==> src/rtl/alu_stim_seq.sv <==
// Reads prbs16 words, packs them into ALU test vectors, issues them over valid/ready,
// and folds each ALU result into a 16-bit MISR signature.
module alu_stim_seq #(
  parameter int unsigned NUM_VEC = 256
) (
  input  logic        clk,
  input  logic        rst,
  input  logic        start,
  input  logic [15:0] prbsSeq,
  output logic        shiftEn,
  output logic [7:0]  aluA,
  output logic [7:0]  aluB,
  output logic [3:0]  aluOp,
  output logic        aluValid,
  input  logic        aluReady,
  input  logic        resValid,
  input  logic [15:0] resData,
  output logic        busy,
  output logic        done,
  output logic [15:0] vecCount,
  output logic [15:0] signature
);

  typedef enum logic [2:0] {
    IDLE,
    FETCH_AB,
    FETCH_OP,
    ISSUE,
    WAIT_RES,
    FINISH
  } state_t;

  localparam logic [15:0] LAST_VEC = 16'(NUM_VEC);

  state_t      state;
  state_t      state_nxt;
  logic [15:0] vecNext;
  logic        sigFb;

  assign vecNext = vecCount + 16'd1;
  assign sigFb   = signature[15] ^ signature[13] ^ signature[12] ^ signature[10];

  always_ff @(posedge clk) begin
    if (rst) begin
      state     <= IDLE;
      aluA      <= '0;
      aluB      <= '0;
      aluOp     <= '0;
      vecCount  <= '0;
      signature <= '0;
    end else begin
      state <= state_nxt;
      case (state)
        IDLE: begin
          if (start) begin
            vecCount  <= '0;
            signature <= '0;
          end
        end
        FETCH_AB: begin
          aluA <= prbsSeq[7:0];
          aluB <= prbsSeq[15:8];
        end
        FETCH_OP: begin
          aluOp <= prbsSeq[3:0];
        end
        WAIT_RES: begin
          if (resValid) begin
            vecCount  <= vecNext;
            signature <= {signature[14:0], sigFb} ^ resData;
          end
        end
        default: ;
      endcase
    end
  end

  always_comb begin
    state_nxt = state;
    shiftEn   = 1'b0;
    aluValid  = 1'b0;
    done      = 1'b0;
    busy      = (state != IDLE);
    case (state)
      IDLE: begin
        if (start) state_nxt = FETCH_AB;
      end
      FETCH_AB: begin
        shiftEn   = 1'b1;
        state_nxt = FETCH_OP;
      end
      FETCH_OP: begin
        shiftEn   = 1'b1;
        state_nxt = ISSUE;
      end
      ISSUE: begin
        aluValid = 1'b1;
        if (aluReady) state_nxt = WAIT_RES;
      end
      WAIT_RES: begin
        if (resValid) state_nxt = (vecNext == LAST_VEC) ? FINISH : FETCH_AB;
      end
      FINISH: begin
        done      = 1'b1;
        state_nxt = IDLE;
      end
      default: state_nxt = IDLE;
    endcase
  end

endmodule

==> config.mk <==
export PLATFORM = asap7
export DESIGN_NAME = alu_stim_seq
export DESIGN_NICKNAME = d
export VERILOG_FILES = /design/src/rtl/alu_stim_seq.sv
export SDC_FILE = /design/constraint.sdc
export NUM_CORES = 1
export LEC_CHECK = 0
export ABC_AREA = 1
export BUFFER_PORTS_ARGS = -buffer_cell BUFx2_ASAP7_75t_R
export CAP_MARGIN = 15
export CORE_MARGIN = 3
export CORE_UTILIZATION = 49
export CORNER = WC
export DETAILED_ROUTE_END_ITERATION = 8
export GPL_ROUTABILITY_DRIVEN = 0
export PLACE_DENSITY = 0.88
export SLEW_MARGIN = 25
export SYNTH_ARGS = -nofsm -noshare
export SYNTH_HDL_FRONTEND = slang
export SYNTH_SLANG_ARGS = --single-unit
==> constraint.sdc <==
# times in ps, capacitances in fF
create_clock -name clk -period 440 [get_ports clk]
set_clock_uncertainty 15 [all_clocks]
set_input_delay 22 -clock clk [delete_from_list [all_inputs] [get_ports clk]]
set_output_delay 22 -clock clk [all_outputs]
set_load 2 [all_outputs]
[Word-level counts from Yosys, hierarchy flattened]
Index checks and enable logic that the tools add are counted.
Word-level totals
  memory bits (read-only): 0
  register bits: 55
  memories: 0
  logic and storage cells: 39
  output and inout bits: 56
  memory bits (writable): 0
  latch bits: 0
Cells by class
  equal/unequal tests: 9
  reduce and logical (&&, ||, !) cells: 6
  $mul: 0
  multiplexer cells: 13
  divide/modulo/power cells: 0
  magnitude comparators: 0
  shift operators: 0
  bitwise gates (word level): 4
  add/subtract/negate cells: 1
Operators by type and width (count)
  one-hot mux 16 bit (2 select lines): 2
  two-way mux 16 bit: 3
  adder 16 x 1 -> 16 bit (second input constant): 1
  equality test 16 x 9 -> 1 bit (second input constant): 1
  XOR 16 bit: 1
  one-hot mux 3 bit (5 select lines): 1
  two-way mux 3 bit: 4
  equality test 3 x 2 -> 1 bit (second input constant): 2
  equality test 3 bit (second input constant): 2
  != test 2 bit (second input constant): 3
  AND reduction 3 bit: 2
  equality test 3 x 1 -> 1 bit (second input constant): 1
  zero test 3 bit: 1
  two-way mux 1 bit: 3
  nonzero test 3 bit: 1
  XOR 1 bit: 3
  nonzero test 2 bit: 1
  OR reduction 2 bit: 1

[Depth between registers and ports, before layout]
Gate-level depths: netlist of run 1.
  depth in word-level cells: 6
  depth in mapped cells: 9

[Worst setup path after synthesis of run 1]
Ideal clock, no wire load.
  kind: reg-to-reg
  start point: reg state[1]
  end point: reg vecCount[3]
  setup time: 28.0 ps
  setup slack: 7.9 ps
  stages on the path, launching flop included: 10
  arrival time: 389.1 ps
  clock period less this slack: 432.1 ps
  required time: 397.0 ps
  cells stage by stage: DFFHQNx1 BUFx6f NAND2x2 NOR2x2 NAND2x2 NAND2x2 NAND2x2 NOR2x1 XOR2x2 AND2x2
On the way
  cells in the longest elaborated chain, start to end: 3
RTL lines
  from (decl): RTL line 35  | state_t state;
  from (signal assigned): RTL line 52  | state <= state_nxt;
  equality test 3 bit / zero test 3 bit (equally long branches): RTL line 53  | case (state)
  != test 2 bit (no line) / nonzero test 2 bit (equally long branches)
  AND reduction 3 bit (no line)
  to (signal assigned): RTL line 69  | vecCount <= vecNext;
  to (decl): RTL line 20  | output logic [15:0] vecCount,
Several ways; a longest one is shown, not always the timed one.
A chain may end at the register's enable or synchronous reset.

[Final worst setup path of run 1]
  start point: reg state[1]
  end point: out shiftEn
On the way
  cells in the longest elaborated chain, start to end: 3
RTL lines
  equality test 3 x 2 -> 1 bit / equality test 3 x 1 -> 1 bit (equally long branches): RTL line 84  | case (state)
  OR reduction 2 bit (no line) (*)
  two-way mux 1 bit (*): RTL line 84
  to (decl): RTL line 10  | output logic shiftEn,
Mark *: on every way between the ends. The rest lies on a longest branch, timed or not.

==> summary.txt, run 1 <==
Status
  – Status: completed

Global routing
  – GRT Resource Usage Total: 0.0580
  – Largest net degree at the start of global routing: 32
  – Vias in the first global route: 3634
  – Global-route wire length before repair: 1.83 mm
  – Grt total ovfl: 0

STA
  – RSZ-0062 raised after global routing: no
  – Final Hold Viols: 0
  – Worst slew pin tran: 176 ps
  – Period utilization: 0.957
  – Highest Clock Rate: 2380 MHz
  – Fin Setup TNS: 0 ps
  – Slew Limit Fails: 0
  – Headroom to the max-slew limit: 0.448
  – Final setup violation count: 0
  – Crit path time final: 421 ps

Worst setup path
  – Critical path capture point type: output port
  – CP peak stage delay: 95 ps
  – Kind of critical path: reg -> out
  – Crit path max fanout: 7
  – FF-to-FF setup slack: 20 ps
  – Startpoint types: flop
  – CP required: 403 ps
  – Worst r2r dst: vecCount[4]
  – Crit path top cell by count: BUFx2
  – CP Buf/Inv Count: 3
  – Worst Path Arrival: 384 ps
  – Critical Path, Cell by Cell: BUFx2, INVx1, AND3x2, OR2x2, BUFx2
  – Delay-heaviest family, CP: buffers and inverters
  – R2R Path Start: state[0]
  – Reg2Reg Depth: 8
  – Slowest CP cell: DFFHQNx1

Detailed routing
  – Pre-antenna DRT Iters: 3
  – Via density: 6.12
  – DRT antenna net count: 0
  – Detailed-route via count: 3622
  – Wire per inst: 2.01 microns
  – Routed M3 length: 554 microns
  – WL M2: 396 microns
  – 1st-iter DRT viols: 47
  – DR WL M4: 185 microns
  – Drt drc: 0
  – Final wirelength: 1.19 mm

Power and ir drop
  – PD cells: 7440 nW/um^2
  – Peak VDD IR: 2.49 mV
  – P_leak: 803 nW

Yosys
  – Synth Instances: 374
  – Netlist cell types: 28
  – Cell area after synthesis: 44.6 sq um
  – Largest area contributor in the netlist: DFFHQNx1
  – Register area share after synthesis: 0.360
  – Syn nets: 411
  – Synth top area cells: DFFHQNx1, OA21x2, AND2x2
  – Synth top area share: 0.360
  – Yosys reg bits: 55
  – Syn Area/Cell: 0.119 sq um
  – Synth warn: 1

Final layout
  – Util after Layout: 0.660
  – Antenna cells: 0
  – Post-Layout Cell Count: 592
  – Fill cells: 432
  – Cell area after layout: 57.6 sq um
  – Register area: 16.0 sq um
  – Layout cell share with drive strength beyond 1: 0.527
  – Layout area overhead: 29.1%
  – Multi-input gate area: 23.8 sq um
  – Final net count: 561

Die
  – Rows: 34
  – Ports: 93
  – Die height: 15.5 microns
  – Initial Util: 0.511
  – Core ar.: 87.2 sq um
  – Die Area: 241 sq um
  – Die X: 15.5 microns

Clocking
  – Num CTS Buffers: 5
  – Skew-Pair Late Insertion Delay: 89 ps
  – Clock tree root buffer cell: BUFx2
  – CTS tree: done
  – CTS sink cnt: 55
  – Clk buf depth: 2
  – Clock-pin slew on the worst setup and hold paths: 78 ps
  – Clock H-tree levels: 2

Worst hold path
  – Worst Hold Path Cells: 6
  – Hold EP: state[2]
  – Worst Hold Class: in -> reg
  – HP Start: start

Placement
  – Post-DP HPWL: 894 microns
  – DP Cell Count: 524
  – Placed Area: 52.4 sq um
  – # port buffers: 92

Job
  – Max-cap violation count: 0
## where the power goes
| group | switching [mW] | internal [mW] | total [mW] |
|---|---|---|---|
| Clock | 0.0355 | 0.0199 | 0.0555 |
| Combinational | 0.104 | 0.0981 | 0.203 |
| Sequential | 0.00948 | 0.160 | 0.170 |
| Total | 0.149 | 0.278 | 0.428 |
## stage by stage
stage / worst slack (ps) / hold slack, ps / power [mW]
after floorplan: 7.86 / 24.1 / 0.314
after detailed placement: 18.9 / 50.0 / 0.355
final: 19.0 / 4.42 / 0.428
after CTS: 3.49 / 1.08 / 0.426
after global routing: 2.74 / 1.97 / 0.444
after global placement: 27.4 / 49.7 / 0.353
## worst register-to-register path: cells and delay by family, from the launching register on
kind	cells	stage delay (ps)
compound gates	2	85
buf+inv	2	74
flops	1	117
simple gates	4	135
## final cells by class
type | count | area share
timing repair buffer | 164 | 0.208
clock buffer | 7 | 0.0119
tap | 68 | 0.0344
inverter | 68 | 0.0537
multi-input combinational | 230 | 0.413
sequential | 55 | 0.278
## routing by layer
layer  global-route usage  part of all wire  up-vias
M1                      -                 -     1472
M4                 0.0418              0.16       49
M2                  0.105              0.33     1894
M6                      0                 0        0
M3                  0.118              0.47      207
M5                 0.0177             0.045        0
M7                      0                 0        -
## what timing repair did
action                                  4_1_cts  5_1_grt
endpoints found under the setup margin        1        4
hold buffers                                 59        0
setup buffers                                 1        1
gates resized for setup                       1        4
endpoints found under the hold margin        29        0
## sequential cells by signal, indices dropped and copies added (netlist names)
name and cells:
aluA 8, aluB 8, aluOp 4, signature 16, state 3, vecCount 16
## cell usage in the layout (no fill, tap or decap)
cell / Yosys / final
DFFHQNx1: 55 / 55
AOI21x1: 12 / 12
OA211x2: 7 / 7
BUFx10: 0 / 1
BUFx3: 1 / 2
OR4x1: 4 / 4
AO21x1: 21 / 21
AND3x1: 23 / 21
NOR2x2: 1 / 1
AO32x1: 2 / 2
BUFx4f: 1 / 1
NAND2x2: 4 / 4
OR2x2: 1 / 1
INVx1: 66 / 64
INVx2: 0 / 2
AND2x2: 33 / 33
INVx4: 1 / 2
NAND2x1: 23 / 23
OAI21x1: 7 / 7
OR3x1: 6 / 6
BUFx2: 17 / 167
OAI22x1: 2 / 2
XOR2x2: 7 / 7
AND3x2: 0 / 2
OA21x2: 32 / 32
NAND3x1: 4 / 4
NOR2x1: 25 / 25
XNOR2x2: 14 / 14
AO22x1: 2 / 2
## how the worst max path moves through the flow
| stage | startpoint | to | slack (ps) | cells past startpoint |
|---|---|---|---|---|
| 5_1_grt | state[0] | shiftEn | 3 | 4 |
| 6_report | state[1] | shiftEn | 19 | 5 |
| 4_1_cts | state[2] | shiftEn | 3 | 4 |
| 3_5_place_dp | state[0] | vecCount[4] | 19 | 8 |
| 3_3_place_gp | state[0] | vecCount[4] | 27 | 8 |
| 2_1_floorplan | state[1] | vecCount[3] | 8 | 9 |
## cells in the mapped netlist, drive strengths merged
cell / n
INV: 68
DFFHQN: 55
AND2: 33
OA21: 32
NAND2: 27
NOR2: 26
AND3: 23
AO21: 21
BUF: 21
XNOR2: 14
AOI21: 12
OA211: 7
OAI21: 7
XOR2: 7
OR3: 6
NAND3: 4
OR4: 4
AO22: 2
AO32: 2
OAI22: 2
OR2: 1
## cells by family after synthesis
family          after synthesis  synth area share
compound gates               85             0.200
flops                        55             0.360
simple gates                124             0.258
buf+inv                      89             0.107
xor+xnor                     21            0.0755
Power figures use the tool's default switching activity.
==> inputs of run 2 (changes only) <==
- CORE_UTILIZATION: 49 -> 50
- CTS_BUF_LIST: default -> BUFx4_ASAP7_75t_R
- PLACE_DENSITY: 0.88 -> 0.89
==> summary.txt, run 2 (same netlist as run 1, synthesis figures left out) <==
Status
  – Status: finished, violations left
  – Failing checks: hold timing

Worst setup path
  – Critical Path, Cell by Cell: BUFx3, NAND2x2, NOR2x2, NAND2x2, BUFx2, INVx4, AND2x2, AO21x1, OA211x2
  – Crit path top cell by count: NAND2x2
  – R2R Path Start: state[1]
  – Kind of critical path: reg -> reg
  – CP Buf/Inv Count: 3 (unchanged)
  – Slowest CP cell: DFFHQNx1
  – CP required: 511 ps (+108 ps)
  – Worst r2r dst: vecCount[4]
  – Delay-heaviest family, CP: buffers and inverters
  – Worst Path Arrival: 503 ps (+119 ps)
  – Reg2Reg Depth: 9 (+1)
  – CP peak stage delay: 91 ps (-4 ps)
  – Startpoint types: flop
  – Critical path capture point type: flop
  – Crit path max fanout: 9 (+2)
  – FF-to-FF setup slack: 8 ps (-12 ps)

Worst hold path
  – Worst Hold Class: in -> reg
  – Worst Hold Path Cells: 4 (-2)
  – HP Start: prbsSeq[0]
  – Hold EP: aluA[0]

Placement
  – Setup WS pre-CTS: 22.8 ps (+3.84 ps)
  – Post-DP HPWL: 888 microns (-0.69%)
  – # port buffers: 92 (unchanged)

Detailed routing
  – Final wirelength: 1.16 mm (-2.3%)
  – Wire per inst: 1.98 microns (-1.4%)
  – Detailed-route via count: 3574 (-1.3%)
  – DRT antenna net count: 0 (unchanged)
  – Via density: 6.09 (-0.48%)
  – Drt drc: 0 (unchanged)
  – Pre-antenna DRT Iters: 6 (+3)
  – 1st-iter DRT viols: 98 (+110%)

Clocking
  – Skew-Pair Late Insertion Delay: 88 ps (about the same)
  – Clock-pin slew on the worst setup and hold paths: 54 ps (-23 ps)
  – Num CTS Buffers: 5 (unchanged)
  – Clk buf depth: 2 (unchanged)
  – Clock H-tree levels: 2 (unchanged)
  – Clock tree root buffer cell: BUFx4
  – CTS tree: done
  – CTS sink cnt: 55 (unchanged)

Die
  – Initial Util: 0.517 (+0.00588)
  – Ports: 93 (unchanged)
  – Die Area: 239 sq um (-1.2%)
  – Core ar.: 86.3 sq um (-1.1%)
  – Die height: 15.4 microns (-0.62%)
  – Die X: 15.4 microns (-0.62%)
  – Rows: 34 (unchanged)

Global routing
  – GRT Resource Usage Total: 0.0582 (+0.000127)
  – Global-route wire length before repair: 1.81 mm (-0.77%)
  – Largest net degree at the start of global routing: 39 (+22%)
  – Vias in the first global route: 3520 (-3.1%)
  – Grt total ovfl: 0 (unchanged)

Final layout
  – Antenna cells: 0 (unchanged)
  – Layout area overhead: 29.3%
  – Fill cells: 443 (+2.5%)
  – Layout cell share with drive strength beyond 1: 0.518 (-0.00841)
  – Largest registers: signature x16, vecCount x16
  – Commonest non-fill, non-tap cell in the layout: BUFx2
  – Register area: 16.0 sq um (unchanged)
  – Util after Layout: 0.669 (+0.00843)
  – Multi-input gate area: 23.8 sq um (about the same)
  – Final net count: 555 (-1.1%)
  – Highest-count cells in the layout ignoring fill and taps: BUFx2, INVx1, DFFHQNx1

Job
  – Max-cap violation count: 0 (unchanged)

STA
  – Slew Limit Fails: 0 (unchanged)
  – Final Hold Viols: 1 (+1)
  – Headroom to the max-slew limit: 0.413 (-0.0353)
  – Final WS setup: 8.03 ps (-10.9 ps)
  – Crit path time final: 432 ps (+10.9 ps)
  – Period utilization: 0.982 (+0.0248)
  – Min Hold Slack: -1.52 ps (-5.93 ps)
  – Final setup violation count: 0 (unchanged)
  – Worst slew pin tran: 188 ps (+11.3 ps)
  – Highest Clock Rate: 2310 MHz (-2.5%)
  – Fin Setup TNS: 0 ps (unchanged)

Power and ir drop
  – Peak VDD IR: 2.71 mV (+8.5%)
  – PD cells: 7480 nW/um^2 (+0.56%)
  – Total power: 0.431 mW (+0.68%)
  – P_leak: 795 nW (-0.99%)
==> run 2: cell types whose count changed in the layout (fill, tap and decap cells not counted), sizes merged <==
cell,before,now
CKINVDC,0,2
BUF,171,163
INV,68,69
==> run 2: cell type report <==
| cell class | count | share of cell area |
|---|---|---|
| multi-input combinational | 230 | 0.413 |
| sequential | 55 | 0.278 |
| timing repair buffer | 158 | 0.200 |
| inverter | 68 | 0.0531 |
| tap | 68 | 0.0344 |
| clock inverter | 3 | 0.0129 |
| clock buffer | 5 | 0.00885 |
==> run 2: where the power goes <==
group	switching [mW]	total, mW	internal, mW	leakage [nW]
combinational	0.103	0.199	0.0955	638
clock	0.0422	0.0626	0.0204	13.6
sequential	0.00946	0.170	0.160	143
==> run 2: worst max path at each step <==
stage / from / to / cells after the start
floorplan: state[1] / vecCount[3] / 9
global placement: state[0] / vecCount[4] / 8
detailed placement: state[0] / vecCount[4] / 8
CTS: state[1] / shiftEn / 5
global route: state[1] / vecCount[4] / 9
finish: state[1] / vecCount[4] / 9
==> run 2: metal layers <==
metal / vias to the layer above / track usage / routed length, microns / share of wire
M7: - / 0 / 0 / 0
M6: 0 / 0 / 0 / 0
M5: 0 / 0.0209 / 65 / 0.056
M4: 48 / 0.0435 / 194 / 0.17
M3: 236 / 0.112 / 526 / 0.45
M2: 1829 / 0.108 / 377 / 0.32
M1: 1461 / - / - / -
==> run 2: worst reg2reg max path: cells and delay by family, from the launching register on <==
family / cells / stage delay (ps)
buf+inv: 3 / 125
flops: 1 / 91
compound gates: 2 / 84
simple gates: 4 / 117
==> run 2: what timing repair did <==
item                                    in CTS  in global routing
endpoints found under the setup margin       0                  1
hold buffers                                53                  0
endpoints found under the hold margin       28                  0
setup buffers                                0                  1
gates resized for setup                      0                  1
==> run 2: metrics by stage <==
stage / instance area, sq um / hold slack [ps] / cells
floorplan: 44.6 / 24.1 / 374
global placement: 52.4 / 49.7 / 525
detailed placement: 52.4 / 50.1 / 525
CTS: 57.6 / 0.340 / 586
global route: 57.7 / 0.281 / 587
finish: 57.7 / -1.52 / 587
==> inputs of run 3 (changes only) <==
- CORE_UTILIZATION: 50 -> 55
- PLACE_DENSITY: 0.89 -> 0.92
- clock period: 440 -> 410 ps (I/O delays scaled with it)
==> summary.txt, run 3 (same netlist as run 1, synthesis figures left out) <==
Status
  – Status: completed

Placement
  – Setup WS pre-CTS: 8.08 ps (-14.7 ps)
  – Placed Area: 53.4 sq um (+1.9%)
  – # port buffers: 92 (unchanged)
  – Post-DP HPWL: 899 microns (+1.3%)

Worst setup path
  – Critical path capture point type: output port
  – CP Buf/Inv Count: 3 (unchanged)
  – CP peak stage delay: 92 ps (about the same)
  – Delay-heaviest family, CP: buffers and inverters
  – Startpoint types: flop
  – Slowest CP cell: DFFHQNx1
  – Crit path max fanout: 5 (-4)
  – CP required: 375 ps (-137 ps)
  – Critical Path, Cell by Cell: BUFx2, INVx1, AND3x2, OR2x2, BUFx2
  – Kind of critical path: reg -> out
  – Crit path top cell by count: BUFx2
  – Worst Path Arrival: 369 ps (-134 ps)

Global routing
  – Vias in the first global route: 3683 (+4.6%)
  – Largest net degree at the start of global routing: 24 (-38%)
  – GR Util M2: 0.123 (+0.0155)
  – GR Util M3: 0.127 (+0.0141)
  – Gr busiest metal: M3
  – Grt M4 use: 0.0417 (-0.00175)
  – Global-route wire length before repair: 1.89 mm (+4.3%)
  – Grt total ovfl: 0 (unchanged)
  – GRT Resource Usage Total: 0.0645 (+0.00639)

Detailed routing
  – Final wirelength: 1.22 mm (+5.0%)
  – Wire per inst: 2.02 microns (+2.2%)
  – 1st-iter DRT viols: 86 (-12%)
  – Pre-antenna DRT Iters: 4 (-2)
  – Via density: 6.21 (+1.9%)
  – DRT antenna net count: 0 (unchanged)
  – Drt drc: 0 (unchanged)
  – Detailed-route via count: 3743 (+4.7%)

Power and ir drop
  – Peak VDD IR: 3.28 mV (+21%)
  – Total power: 0.474 mW (+9.8%)
  – P_leak: 835 nW (+5.0%)
  – PD cells: 8010 nW/um^2 (+7.1%)

Die
  – Die height: 15.0 microns (-2.8%)
  – Die X: 15.0 microns (-2.8%)
  – Core ar.: 77.4 sq um (-10%)
  – Initial Util: 0.576 (+0.0588)
  – Ports: 93 (unchanged)
  – Die Area: 225 sq um (-5.6%)
  – Rows: 32 (-5.9%)

STA
  – Crit path time final: 405 ps
  – Final setup violation count: 0 (unchanged)
  – Period utilization: 0.988
  – RSZ-0062 raised after global routing: yes
  – Final Hold Viols: 0 (-1)
  – Headroom to the max-slew limit: 0.482 (+0.0689)
  – Worst slew pin tran: 166 ps (-22.1 ps)
  – Min Hold Slack: 4.11 ps (+5.62 ps)
  – Final WS setup: 5.03 ps (-3.00 ps)
  – Slew Limit Fails: 0 (unchanged)
  – Highest Clock Rate: 2470 MHz

Clocking
  – Clock H-tree levels: 2 (unchanged)
  – CTS tree: done
  – Clock-pin slew on the worst setup and hold paths: 50 ps (-5 ps)
  – Skew-Pair Late Insertion Delay: 87 ps (-2 ps)
  – Clk buf depth: 2 (unchanged)
  – Num CTS Buffers: 5 (unchanged)
  – CTS sink cnt: 55 (unchanged)
  – Clock tree root buffer cell: BUFx4

Final layout
  – Multi-input gate area: 24.1 sq um (+1.3%)
  – Fill cells: 369 (-17%)
  – Commonest non-fill, non-tap cell in the layout: BUFx2
  – Layout area overhead: 32.5%
  – Largest registers: signature x16, vecCount x16
  – Antenna cells: 0 (unchanged)
  – Cell area after layout: 59.1 sq um (+2.5%)
  – Highest-count cells in the layout ignoring fill and taps: BUFx2, INVx1, DFFHQNx1
  – Layout cell share with drive strength beyond 1: 0.544 (+0.0253)
  – Final net count: 575 (+3.6%)
  – Register area: 16.0 sq um (unchanged)

Job
  – Max-cap violation count: 0 (unchanged)

Worst hold path
  – Worst Hold Class: in -> reg
[run 3: changes by cell type in the layout (fill, tap and decap cells not counted), sizes merged]
cell | before | now
INV | 69 | 71
CKINVDC | 2 | 0
BUF | 163 | 183
[run 3: stage by stage]
step | cells | util | setup TNS, ps
after floorplan | 374 | - | -113
after global placement | 536 | 0.690 | 0
after detailed placement | 536 | 0.690 | 0
after CTS | 595 | 0.750 | -4.31
after global routing | 603 | 0.763 | -16.6
final | 603 | 0.763 | 0
[run 3: layout make-up]
type,count,share of cell area
flip-flops and latches,55,0.271
repair buffers,178,0.223
clock inverters,3,0.00494
inverters,68,0.0528
well taps,64,0.0316
multi-input cells,230,0.408
clock buffers,5,0.00864
[run 3: tightest hold or removal path, cell delays in order]
cell and delay, ps:
BUFx2 24, BUFx2 29, BUFx2 27, OA21x2 35
[run 3: worst paths after layout]
path	from	end	slack [ps]	cells after the start
max	state[0]	shiftEn	5	5
min	prbsSeq[0]	aluA[0]	4	4
max reg2reg	state[0]	vecCount[4]	6	9
min reg2reg	aluOp[0]	aluOp[0]	102	2
[run 3: routing by layer]
metal / wire length, microns / vias to the layer above
M1: - / 1500
M2: 412 / 1938
M3: 563 / 249
M4: 180 / 56
M5: 64 / 0
M6: 0 / 0
M7: 0 / -
[run 3: power by group]
group / total [mW] / switching (mW) / leakage (nW) / internal, mW
clock: 0.0633 / 0.0421 / 13.2 / 0.0211
combinational: 0.229 / 0.117 / 679 / 0.111
sequential: 0.182 / 0.00979 / 143 / 0.172
total: 0.474 / 0.168 / 835 / 0.304
[run 3: repair_timing]
item | in CTS | in global routing
pin swaps | 0 | 2
hold buffers | 50 | 2
resized for setup | 6 | 9
setup buffers | 1 | 6
endpoints found under the hold margin | 28 | 2
endpoints found under the setup margin | 1 | 24
